===== src/rtl/pipelined_addsub_if.sv =====
// Operand/result handshake bundle for the pipelined add/subtract unit.
// master = producer of operands / consumer of results; slave = the arithmetic unit.
interface pipelined_addsub_if #(
    parameter int WIDTH = 32
);
    logic             in_valid;
    logic             in_ready;
    logic [WIDTH-1:0] in_a;
    logic [WIDTH-1:0] in_b;
    logic             in_sub;
    logic             out_valid;
    logic             out_ready;
    logic [WIDTH-1:0] out_sum;
    logic             out_ovf;
    logic             out_cout;
    logic             out_zero;

    modport master (
        output in_valid, in_a, in_b, in_sub, out_ready,
        input  in_ready, out_valid, out_sum, out_ovf, out_cout, out_zero
    );

    modport slave (
        input  in_valid, in_a, in_b, in_sub, out_ready,
        output in_ready, out_valid, out_sum, out_ovf, out_cout, out_zero
    );
endinterface


===== src/rtl/pipelined_addsub.sv =====
// Pipelined carry-select add/subtract: one SEG_W-bit segment resolved per stage, lockstep stall,
// registered sum/carry/overflow/zero at the last stage.
module pipelined_addsub #(
    parameter int WIDTH = 32,
    parameter int SEG_W = 8
) (
    input logic               clock,
    input logic               reset,
    pipelined_addsub_if.slave bus
);
    localparam int NSEG = WIDTH / SEG_W;

    logic stall;

    assign stall        = bus.out_valid && !bus.out_ready;
    assign bus.in_ready = !reset && !stall;

    for (genvar gi = 0; gi < NSEG; gi++) begin : g_stage
        // Operand bits still to be processed shrink by one segment per stage; the sum grows.
        localparam int W_IN  = WIDTH - gi * SEG_W;
        localparam int W_SUM = (gi + 1) * SEG_W;

        logic             vin;
        logic             cin;
        logic [W_IN-1:0]  a_in;
        logic [W_IN-1:0]  b_in;
        logic [SEG_W:0]   seg0;
        logic [SEG_W:0]   seg1;
        logic [SEG_W:0]   seg_sel;
        logic [W_SUM-1:0] sum_d;

        logic             vld_q;
        logic             carry_q;
        logic [W_SUM-1:0] sum_q;

        if (gi == 0) begin : g_first
            assign vin   = bus.in_valid;
            assign cin   = bus.in_sub;
            assign a_in  = bus.in_a;
            assign b_in  = bus.in_sub ? ~bus.in_b : bus.in_b;
            assign sum_d = seg_sel[SEG_W-1:0];
        end else begin : g_next
            assign vin   = g_stage[gi-1].vld_q;
            assign cin   = g_stage[gi-1].carry_q;
            assign a_in  = g_stage[gi-1].g_fwd.a_q;
            assign b_in  = g_stage[gi-1].g_fwd.b_q;
            assign sum_d = {seg_sel[SEG_W-1:0], g_stage[gi-1].sum_q};
        end

        // Both carry-in candidates are formed up front; the incoming carry only drives the mux.
        assign seg0    = {1'b0, a_in[SEG_W-1:0]} + {1'b0, b_in[SEG_W-1:0]};
        assign seg1    = {1'b0, a_in[SEG_W-1:0]} + {1'b0, b_in[SEG_W-1:0]} + (SEG_W+1)'(1);
        assign seg_sel = cin ? seg1 : seg0;

        always_ff @(posedge clock) begin
            if (reset) begin
                vld_q   <= 1'b0;
                carry_q <= 1'b0;
                sum_q   <= '0;
            end else if (!stall) begin
                vld_q <= vin;
                if (vin) begin
                    carry_q <= seg_sel[SEG_W];
                    sum_q   <= sum_d;
                end
            end
        end

        if (gi < NSEG - 1) begin : g_fwd
            logic [W_IN-SEG_W-1:0] a_q;
            logic [W_IN-SEG_W-1:0] b_q;

            always_ff @(posedge clock) begin
                if (reset) begin
                    a_q <= '0;
                    b_q <= '0;
                end else if (!stall && vin) begin
                    a_q <= a_in[W_IN-1:SEG_W];
                    b_q <= b_in[W_IN-1:SEG_W];
                end
            end
        end else begin : g_last
            logic ovf_q;
            logic zero_q;

            // Here a_in/b_in hold only the top segment, so bit SEG_W-1 is the operand sign.
            always_ff @(posedge clock) begin
                if (reset) begin
                    ovf_q  <= 1'b0;
                    zero_q <= 1'b0;
                end else if (!stall && vin) begin
                    ovf_q  <= (a_in[SEG_W-1] == b_in[SEG_W-1]) &&
                              (seg_sel[SEG_W-1] != a_in[SEG_W-1]);
                    zero_q <= (sum_d == '0);
                end
            end
        end
    end

    assign bus.out_valid = g_stage[NSEG-1].vld_q;
    assign bus.out_sum   = g_stage[NSEG-1].sum_q;
    assign bus.out_cout  = g_stage[NSEG-1].carry_q;
    assign bus.out_ovf   = g_stage[NSEG-1].g_last.ovf_q;
    assign bus.out_zero  = g_stage[NSEG-1].g_last.zero_q;
endmodule


===== src/flat_wrapper.sv =====
// flat-port wrapper written by rule: the top's interface ports become plain ports
module pipelined_addsub_flat 
#(
    parameter int WIDTH = 32,
    parameter int SEG_W = 8
)
  (clock, reset, bus_in_valid, bus_in_a, bus_in_b, bus_in_sub, bus_out_ready, bus_in_ready, bus_out_valid, bus_out_sum, bus_out_ovf, bus_out_cout, bus_out_zero);
  pipelined_addsub_if #(.WIDTH(WIDTH)) bus_i ();
  input logic clock;
  input logic reset;
  input wire logic [$bits(bus_i.in_valid)-1:0] bus_in_valid;
  input wire logic [$bits(bus_i.in_a)-1:0] bus_in_a;
  input wire logic [$bits(bus_i.in_b)-1:0] bus_in_b;
  input wire logic [$bits(bus_i.in_sub)-1:0] bus_in_sub;
  input wire logic [$bits(bus_i.out_ready)-1:0] bus_out_ready;
  output wire logic [$bits(bus_i.in_ready)-1:0] bus_in_ready;
  output wire logic [$bits(bus_i.out_valid)-1:0] bus_out_valid;
  output wire logic [$bits(bus_i.out_sum)-1:0] bus_out_sum;
  output wire logic [$bits(bus_i.out_ovf)-1:0] bus_out_ovf;
  output wire logic [$bits(bus_i.out_cout)-1:0] bus_out_cout;
  output wire logic [$bits(bus_i.out_zero)-1:0] bus_out_zero;
  assign bus_i.in_valid = bus_in_valid;
  assign bus_i.in_a = bus_in_a;
  assign bus_i.in_b = bus_in_b;
  assign bus_i.in_sub = bus_in_sub;
  assign bus_i.out_ready = bus_out_ready;
  assign bus_in_ready = bus_i.in_ready;
  assign bus_out_valid = bus_i.out_valid;
  assign bus_out_sum = bus_i.out_sum;
  assign bus_out_ovf = bus_i.out_ovf;
  assign bus_out_cout = bus_i.out_cout;
  assign bus_out_zero = bus_i.out_zero;
  pipelined_addsub #(.WIDTH(WIDTH), .SEG_W(SEG_W)) u_core (.clock(clock), .reset(reset), .bus(bus_i));
endmodule

===== config.mk =====
export PLATFORM = ihp-sg13g2
export DESIGN_NAME = pipelined_addsub_flat
export DESIGN_NICKNAME = d
export VERILOG_FILES = /design/src/rtl/pipelined_addsub_if.sv /design/src/rtl/pipelined_addsub.sv /design/src/flat_wrapper.sv
export SDC_FILE = /design/constraint.sdc
export NUM_CORES = 1
export LEC_CHECK = 0
export BUFFER_PORTS_ARGS = -buffer_cell sg13g2_buf_4
export CORE_UTILIZATION = 55
export DETAILED_ROUTE_END_ITERATION = 8
export GPL_ROUTABILITY_DRIVEN = 0
export PLACE_DENSITY = 0.89
export SYNTH_ARGS = -nofsm -noshare
export SYNTH_HDL_FRONTEND = slang
export SYNTH_SLANG_ARGS = --single-unit

===== constraint.sdc =====
create_clock -name clock -period 2.3 [get_ports clock]
set_input_delay 0.23 -clock clock [delete_from_list [all_inputs] [get_ports clock]]
set_output_delay 0.23 -clock clock [all_outputs]
set_load 0.005 [all_outputs]

==> impl_metrics.toml, run 1 <==
[critical_path]
sort_of_element_at_the_start_of_the_critical_path = "register"
worst_ep_arrival_time_ns = 2.22
worst_setup_ep_type = "register"
crit_required_ns = 2.55
worstPathMaxFanout = 6
timing_worst_setup_path_type = "register to register"

[detailed_routing]
post-route-drc-count = 0
route.detailed.wl_per_inst_microns = 21.13
routed-via-count = 8901
drt_pass1_iterations = 4
drtIter0Drc = 418
route.detailed.vias_per_inst = 5.581
metal3_length_microns = 14560
routed_wirelength_microns = 33700
routedLengthmetal2_microns = 18080
metal4WireLength_microns = 1060
post_route_ant_nets = 0

[grt]
globalRouteTotalUtil = 0.09297
grt_max_degree = 17
first_pass_grt_wire_length_microns = 54300
via_count_of_the_first_global_routing_pass = 8998
grt-ovfl-total = 0
number_of_antenna_violations_at_the_first_check_in_global_routing = 0

[sta]
report.final.setup_viol = 0
worst_pin_slew_ns = 0.4072
whs_ns = 0.02975
clock.fmax_mhz = 507.0
timing.setup.tns_ns = 0
finalCritPeriodShare = 0.8576
timing.slew.headroom = 0.8376
fanout_violations = 1
hold_viol = 0
min_period_ns = 1.972
finalClockSkew_ns = 0.006728
unrepaired_setup_endpoints_after_global_routing = "false"
timing_max_transition_violations_final = 0

[cells_and_area]
flow.area_growth_from_synthesis_pct = 22.43
layout-drive-gt1-share = 0.1078
antennaDiodeCount = 0
final_design_instance_area_without_fill_sq_um = 23080
design.final.nets = 1660
layout.cells.most_common_list = "sg13g2_nand2_1, sg13g2_dfrbpq_1, sg13g2_tiehi"
mostFrequentLayoutCell = "sg13g2_nand2_1"

[cts]
cts_sinks = 186
worst_skew_pair.late_latency_ns = 0.37
clockBufferDepth = 3
cts_post_setup_buffers_inserted = 0
tritoncts_clock_tree = "built"
clkSlewWorstSetupHoldPaths_ns = 0.03
cts_made_buffers = 49
clock-root-buffer = "sg13g2_buf_8"
htree_levels = 5

[logic_synthesis]
yosys.area.top_type = "sg13g2_dfrbpq_1"
yosysWarningCount = 1
synth_area_sq_um = 18850
synthCells = 1246
ys_seq_elements = 186
synth_largest_type_area_fraction = 0.4835
synth_seq_area_share = 0.4835
syn_avg_cell_area_sq_um = 15.13
yosysUniqueCellTypes = 40
synth_area_leaders = "sg13g2_dfrbpq_1, sg13g2_nand2_1, sg13g2_a21oi_1"

[die]
coreArea_sq_um = 33530
die_area_sq_um = 48450
row_count = 48
floorplan.initialDensity = 0.5621
die_h_microns = 220.1
tap-cell-count = 0
die_w_microns = 220.1
num_io_pins = 106

[power_and_ir_drop]
power_per_cell_area_nw_per_um2 = 356.3
ir_worst_vdd_mv = 6.922
totalPowerFinal_w = 0.008221
power_leakage_nw = 802.9

[place]
portBuffers = 105
detailed_placer_s_ending_hpwl_microns = 25920
cell_area_after_placement_sq_um = 21440

[job]
max_cap_viols = 0

[hold_path]
hold_class = "input port to register"

[run_status]
violations = "fanout limit"
run_status = "complete, but fails checks"
==> report_power, final <==
| group | internal, W | total (W) | switching (W) |
|---|---|---|---|
| Clock | 0.00207 | 0.00307 | 0.000995 |
| Sequential | 0.00452 | 0.00458 | 0.0000553 |
| Combinational | 0.000246 | 0.000578 | 0.000331 |
==> Yosys cell counts <==
library cell     number
sg13g2_mux2_1         9
sg13g2_buf_8         11
sg13g2_nand2_1      305
sg13g2_nor3_2         5
sg13g2_xnor2_1       37
sg13g2_nor2b_1        7
sg13g2_a21oi_2        1
sg13g2_a22oi_1       10
sg13g2_a221oi_1       9
sg13g2_xor2_1        54
sg13g2_nor2_2         2
sg13g2_or2_1          7
sg13g2_nand4_1        9
sg13g2_nand3b_1       4
sg13g2_buf_4         10
sg13g2_buf_1         74
sg13g2_or4_1          1
sg13g2_and3_1         7
sg13g2_tiehi          1
sg13g2_and4_1         1
sg13g2_and3_2         2
sg13g2_nor3_1        51
sg13g2_nor2_1       120
sg13g2_nand2b_1      10
sg13g2_or3_1          7
sg13g2_nand2b_2       1
sg13g2_nor4_2         1
sg13g2_dfrbpq_1     186
sg13g2_inv_1         25
sg13g2_nand3_1       19
sg13g2_and2_1        10
sg13g2_nor4_1        11
sg13g2_or2_2          1
sg13g2_a21oi_1      176
sg13g2_buf_2          6
sg13g2_nand2_2        1
sg13g2_or3_2          2
sg13g2_mux4_1         1
sg13g2_a21o_1         9
sg13g2_o21ai_1       43
==> worst max-delay path, stage by stage (launching register included) <==
cell	delay, ns
sg13g2_dfrbpq_1	0.23
sg13g2_a22oi_1	0.13
sg13g2_o21ai_1	0.28
sg13g2_a221oi_1	0.21
sg13g2_o21ai_1	0.29
sg13g2_a21oi_1	0.14
sg13g2_o21ai_1	0.15
sg13g2_xnor2_1	0.16
sg13g2_xnor2_1	0.12
sg13g2_nand2_1	0.07
sg13g2_a21oi_1	0.08
==> cell type report <==
class                           count  area (sq um)
Clock buffer                       49          1504
Fill cell                        1555         10450
Inverter                           25         136.1
Timing Repair Buffer              210          2344
Multi-Input combinational cell    933          8597
Sequential cell                   186          9112
Tie cell                          186          1350
Clock inverter                      6         32.66
==> worst paths after layout <==
check | from | end | slack (ns) | cells past startpoint
max | u_core.g_stage[0].g_fwd.a_q[0]$_SDFFE_PP0P_ | u_core.g_stage[1].sum_q[14]$_SDFFE_PP0P_ | 0.33 | 10
min | bus_in_a[13] | u_core.g_stage[0].g_fwd.a_q[5]$_SDFFE_PP0P_ | 0.03 | 3
min reg2reg | u_core.g_stage[1].sum_q[0]$_SDFFE_PP0P_ | u_core.g_stage[2].sum_q[0]$_SDFFE_PP0P_ | 0.29 | 2
max reg2reg | u_core.g_stage[0].g_fwd.a_q[0]$_SDFFE_PP0P_ | u_core.g_stage[1].sum_q[14]$_SDFFE_PP0P_ | 0.33 | 10
==> kinds of logic (layout without fill, tap and decap cells) <==
group | count (synthesis) | count (layout) | share of synthesized area
compound gates | 248 | 248 | 0.1249
flops | 186 | 186 | 0.4835
xor+xnor | 91 | 91 | 0.07008
other cells | 1 | 186 | 0.0003851
simple gates | 584 | 584 | 0.2504
mux | 10 | 10 | 0.01069
buf+inv | 126 | 290 | 0.06007
==> stage by stage <==
step / worst slack [ns] / std cells / util
after floorplan: 0.5428 / 1431 / -
after global routing: 0.1536 / 1595 / 0.6882
after detailed placement: 0.1980 / 1534 / 0.6394
after global placement: 0.3107 / 1534 / 0.6394
final: 0.3275 / 1595 / 0.6882
after CTS: 0.3131 / 1590 / 0.6858
==> state kept, by name, indices dropped and copies added (netlist names) <==
register and cells:
u_core.bus.out_valid 1, u_core.bus.out_cout 1, u_core.g_stage.vld_q 3, u_core.bus.out_sum 32
u_core.g_stage.sum_q 48, u_core.bus.out_zero 1, u_core.g_stage.carry_q 3, u_core.bus.out_ovf 1
u_core.g_stage.g_fwd.b_q 48, u_core.g_stage.g_fwd.a_q 48
==> metal layers <==
layer | GRT usage | vias up | part of all wire
Metal2 | 0.2358 | 3918 | 0.54
Metal4 | 0.001904 | 0 | 0.031
Metal5 | 0 | - | 0
Metal3 | 0.1437 | 195 | 0.43
Metal1 | - | 4788 | -
==> what timing repair did <==
action | CTS | global route
hold buffers | 1 | 5
resized for setup | 0 | 0
endpoints found under the hold margin | 1 | 5
No activity file was read; power rests on OpenSTA's default activity.
==> run 2: changes to the inputs <==
- clock period: 2.3 -> 1.9 ns (I/O delays scaled with it)
==> impl_metrics.toml, run 2 (same netlist as run 1, synthesis figures left out) <==
[run_status]
run_status = "complete, but fails checks"
violations = "fanout limit"

[grt]
first_pass_grt_wire_length_microns = 55760
grt_max_degree = 17
via_count_of_the_first_global_routing_pass = 9169
globalRouteTotalUtil = 0.09539
grt-ovfl-total = 0
number_of_antenna_violations_at_the_first_check_in_global_routing = 0

[place]
pre_cts_slack_ns = -0.04304
portBuffers = 105
detailed_placer_s_ending_hpwl_microns = 26330
cell_area_after_placement_sq_um = 21520

[detailed_routing]
drt_pass1_iterations = 5
metal4WireLength_microns = 1237
routedLengthmetal2_microns = 18450
routed_wirelength_microns = 34320
route.detailed.wl_per_inst_microns = 21.09
routed-via-count = 9077
metal3_length_microns = 14630
route.detailed.vias_per_inst = 5.579
post_route_ant_nets = 0
post-route-drc-count = 0
drtIter0Drc = 495

[sta]
timing.setup.tns_ns = 0
hold_viol = 0
unrepaired_setup_endpoints_after_global_routing = "false"
clock.fmax_mhz = 569.1
min_period_ns = 1.757
timing.slew.headroom = 0.8450
finalClockSkew_ns = 0.007586
fanout_violations = 1
timing_max_transition_violations_final = 0
worst_pin_slew_ns = 0.3887
worst_slack_ns = 0.1427
finalCritPeriodShare = 0.9249
report.final.setup_viol = 0

[cells_and_area]
antennaDiodeCount = 0
reg.largest.list = "u_core.g_stage.g_fwd.a_q (48), u_core.g_stage.g_fwd.b_q (48), u_core.g_stage.sum_q (48)"
design.final.nets = 1692
mostFrequentLayoutCell = "sg13g2_nand2_1"
layout.cells.most_common_list = "sg13g2_nand2_1, sg13g2_dfrbpq_1, sg13g2_tiehi"
final_design_instance_area_without_fill_sq_um = 23480
flow.area_growth_from_synthesis_pct = 24.59
layout-drive-gt1-share = 0.1076

[cts]
clock-root-buffer = "sg13g2_buf_8"
cts_made_buffers = 49
htree_levels = 5
cts_sinks = 186
worst_skew_pair.late_latency_ns = 0.37
clkSlewWorstSetupHoldPaths_ns = 0.03
clockBufferDepth = 3
cts_repair_resize_count = 0
tritoncts_clock_tree = "built"

[die]
floorplan.initialDensity = 0.5621
coreArea_sq_um = 33530
die_w_microns = 220.1
die_h_microns = 220.1
tap-cell-count = 0
die_area_sq_um = 48450
row_count = 48
num_io_pins = 106

[power_and_ir_drop]
netSwitchingFraction = 0.1677
net-switching-power_w = 0.001673
power_leakage_nw = 780.4
power.clock.fraction = 0.371
power.internal_w = 0.008303
power.combinational.fraction = 0.074
power_per_cell_area_nw_per_um2 = 424.9
ir_worst_vdd_mv = 12.25
sequential_share_of_power = 0.555

[critical_path]
cpPeakStageDelay_ns = 0.24
worstPathMaxFanout = 6
timing_worst_setup_path_type = "register to register"
worst_setup_path_startpoint = "u_core.g_stage[2].g_fwd.b_q[0]$_SDFFE_PP0P_"
worst_case_register_to_register_setup_slack_ns = 0.14
sort_of_element_at_the_start_of_the_critical_path = "register"
crit_slowest_cell = "sg13g2_dfrbpq_1"
rr_startpoint = "u_core.g_stage[2].g_fwd.b_q[0]$_SDFFE_PP0P_"
worst_setup_ep_type = "register"
worst_ep_arrival_time_ns = 2.00
crit_required_ns = 2.15
cp_cell_sequence = "a22oi_1, nor3_1, or3_2, o21ai_1, nand4_1, nand4_1, o21ai_1, mux2_1, nor2_2, nor3_2"

[job]
max_cap_viols = 0

[hold_path]
hold_class = "input port to register"
worst_hold_startpoint = "bus_in_a[20]"
[run 2: changes by cell type in the layout (fill, tap and decap cells not counted)]
cell,delta
sg13g2_buf_1,+12
sg13g2_buf_2,+2
sg13g2_buf_8,+1
sg13g2_dlygate4sd3_1,+17
[run 2: path summary, 6_finish.rpt]
kind	cells past startpoint	endpoint
worst min register to register	2	u_core.g_stage[1].g_fwd.b_q[0]$_SDFFE_PP0P_
worst min-delay path	3	u_core.g_stage[0].g_fwd.a_q[12]$_SDFFE_PP0P_
worst max register to register	10	u_core.bus.out_ovf$_SDFFE_PP0P_
worst max-delay path	10	u_core.bus.out_ovf$_SDFFE_PP0P_
[run 2: worst max-delay path, delay by kind of cell, from the launching register on]
kind | cells | cell delay (ns)
simple gates | 6 | 0.73
compound gates | 3 | 0.45
flops | 1 | 0.24
mux | 1 | 0.21
[run 2: power by group through the flow]
stage	combinational (W)	clock (W)	sequential, W
final	0.000733	0.00370	0.00554
after global routing	0.000813	0.00392	0.00555
after CTS	0.000717	0.00374	0.00554
after detailed placement	0.000681	0	0.00559
after global placement	0.000656	0	0.00558
after floorplan	0.000490	0	0.00556
[run 2: repair_timing]
action / CTS / global route
setup buffers: 0 / 7
setup endpoints to repair: 0 / 7
hold buffers: 23 / 0
hold endpoints to repair: 23 / 0
[run 2: cell type report]
| type | instances | area (sq um) |
|---|---|---|
| clock buffers | 49 | 1504 |
| multi-input cells | 933 | 8597 |
| inverters | 25 | 136.1 |
| tie cells | 186 | 1350 |
| repair buffers | 242 | 2751 |
| fillers | 1544 | 10050 |
| flip-flops and latches | 186 | 9112 |
| clock inverters | 6 | 32.66 |
[run 2: through the flow]
step / hold slack (ns) / instances / util / power, W
6_report: 0.03380 / 1627 / 0.7003 / 0.009977
4_1_cts: 0.006029 / 1620 / 0.6988 / 0.009999
2_1_floorplan: 0.2722 / 1431 / - / 0.006047
5_1_grt: 0.008960 / 1627 / 0.7003 / 0.01028
3_5_place_dp: 0.2861 / 1542 / 0.6417 / 0.006266
3_3_place_gp: 0.2795 / 1542 / 0.6417 / 0.006236
[run 2: per-layer routing]
metal   vias to the layer above  track usage  share of wire
Metal5                        -            0              0
Metal4                        0     0.002357          0.036
Metal3                      221       0.1454           0.43
Metal2                     4000       0.2442           0.54
Metal1                     4856            -              -
==> run 3: changes to the inputs <==
- clock period: 1.9 -> 2.28 ns (I/O delays scaled with it)
==> impl_metrics.toml, run 3 (same netlist as run 1, synthesis figures left out) <==
[detailed_routing]
drtIter0Drc = 414
post-route-drc-count = 0
routed_wirelength_microns = 34220
route.detailed.vias_per_inst = 5.636
routed-via-count = 8973
drt_pass1_iterations = 4
post_route_ant_nets = 0
route.detailed.wl_per_inst_microns = 21.49

[die]
die_w_microns = 220.1
coreArea_sq_um = 33530
die_area_sq_um = 48450
row_count = 48
floorplan.initialDensity = 0.5621
num_io_pins = 106
die_h_microns = 220.1
tap-cell-count = 0

[grt]
number_of_antenna_violations_at_the_first_check_in_global_routing = 0
first_pass_grt_wire_length_microns = 55290
via_count_of_the_first_global_routing_pass = 9198
grt_max_degree = 17
globalRouteTotalUtil = 0.09463
grt-ovfl-total = 0

[sta]
worst_pin_slew_ns = 0.3876
timing.slew.headroom = 0.8454
min_period_ns = 1.952
hold_viol = 0
timing_max_transition_violations_final = 0
clock.fmax_mhz = 512.3
finalCritPeriodShare = 0.8562
report.final.setup_viol = 0
timing.setup.tns_ns = 0
finalClockSkew_ns = 0.01921
unrepaired_setup_endpoints_after_global_routing = "false"
fanout_violations = 1
whs_ns = 0.02737

[run_status]
run_status = "complete, but fails checks"
violations = "fanout limit"

[critical_path]
crit_slowest_cell = "sg13g2_nand4_1"
crit_required_ns = 2.52
worst_ep_arrival_time_ns = 2.20
worstPathMaxFanout = 4
timing_worst_setup_path_type = "register to register"
cpPeakStageDelay_ns = 0.25
cp_top_family = "simple AND/OR/NAND/NOR gates"
rr_startpoint = "u_core.g_stage[2].g_fwd.a_q[1]$_SDFFE_PP0P_"
worst_setup_ep_type = "register"
sort_of_element_at_the_start_of_the_critical_path = "register"
critPathBufInv = 0
worst_setup_path_startpoint = "u_core.g_stage[2].g_fwd.a_q[1]$_SDFFE_PP0P_"
cp_cell_sequence = "xor2_1, and3_1, and3_2, o21ai_1, nand4_1, nand4_1, o21ai_1, mux2_1, nor2_2, nor3_2"

[cts]
cts_sinks = 186
clockBufferDepth = 3
worst_skew_pair.late_latency_ns = 0.38
cts_made_buffers = 49
clkSlewWorstSetupHoldPaths_ns = 0.03
clock-root-buffer = "sg13g2_buf_8"
cts_repair_resize_count = 0
tritoncts_clock_tree = "built"
cts_post_setup_buffers_inserted = 0
htree_levels = 5
cts_hold_repair.buffers = 0

[power_and_ir_drop]
ir_worst_vdd_mv = 8.740
power_per_cell_area_nw_per_um2 = 360.6
power_leakage_nw = 797.2

[cells_and_area]
layout-drive-gt1-share = 0.1068
design.final.nets = 1657
antennaDiodeCount = 0
layout.cells.most_common_list = "sg13g2_nand2_1, sg13g2_dfrbpq_1, sg13g2_tiehi"
mostFrequentLayoutCell = "sg13g2_nand2_1"
final_design_instance_area_without_fill_sq_um = 23020
num-fill-cells = 1587
reg.largest.list = "u_core.g_stage.g_fwd.a_q (48), u_core.g_stage.g_fwd.b_q (48), u_core.g_stage.sum_q (48)"
flow.area_growth_from_synthesis_pct = 22.15

[place]
cell_area_after_placement_sq_um = 21440
portBuffers = 105
detailed_placer_s_ending_hpwl_microns = 26170

[job]
max_cap_viols = 0

[hold_path]
worst_hold_startpoint = "bus_in_a[20]"
hold_class = "input port to register"
==> run 3: cell types whose count changed in the layout (fill, tap and decap cells not counted), sizes merged <==
| cell | previous run | this run |
|---|---|---|
| dlygate4sd3 | 23 | 3 |
| buf | 268 | 253 |
==> run 3: metrics by stage <==
stage               instances  total power, W  utilization  setup WS [ns]
floorplan                1431        0.005040            -         0.5248
global placement         1534        0.005190       0.6393         0.2919
detailed placement       1534        0.005213       0.6393         0.2271
CTS                      1589        0.008308       0.6852         0.3501
global route             1592        0.008535       0.6866         0.1591
finish                   1592        0.008302       0.6866         0.3280
==> run 3: metal layers <==
layer	global-route usage	wire [microns]	vias up
Metal3	0.1471	14590	227
Metal1	-	-	4771
Metal4	0.002175	1244	0
Metal5	0	0	-
Metal2	0.2388	18380	3975
==> run 3: final timing paths <==
kind / endpoint / slack (ns) / cells past startpoint
hold reg to reg: u_core.g_stage[2].sum_q[4]$_SDFFE_PP0P_ / 0.29 / 2
setup / recovery: u_core.bus.out_ovf$_SDFFE_PP0P_ / 0.33 / 10
setup reg to reg: u_core.bus.out_ovf$_SDFFE_PP0P_ / 0.33 / 10
hold / removal: u_core.g_stage[0].g_fwd.a_q[12]$_SDFFE_PP0P_ / 0.03 / 3
==> run 3: where the power goes <==
part,internal [W],switching (W)
clock,0.00209,0.00102
combinational,0.000245,0.000332
sequential,0.00456,0.0000561
==> run 3: final cells by class <==
| cell class | instances | area, sq um | area share |
|---|---|---|---|
| timing repair buffer | 207 | 2292 | 0.09954 |
| tie | 186 | 1350 | 0.05863 |
| sequential | 186 | 9112 | 0.3958 |
| clock inverter | 6 | 32.66 | 0.001419 |
| clock buffer | 49 | 1504 | 0.06533 |
| inverter | 25 | 136.1 | 0.005911 |
| multi-input combinational | 933 | 8597 | 0.3734 |
==> run 3: worst reg2reg max path, stage delays in order (launching register included) <==
cell and delay (ns):
sg13g2_dfrbpq_1 0.21, sg13g2_xor2_1 0.21, sg13g2_and3_1 0.22, sg13g2_and3_2 0.18, sg13g2_o21ai_1 0.13, sg13g2_nand4_1 0.10
sg13g2_nand4_1 0.25, sg13g2_o21ai_1 0.24, sg13g2_mux2_1 0.21, sg13g2_nor2_2 0.06, sg13g2_nor3_2 0.03
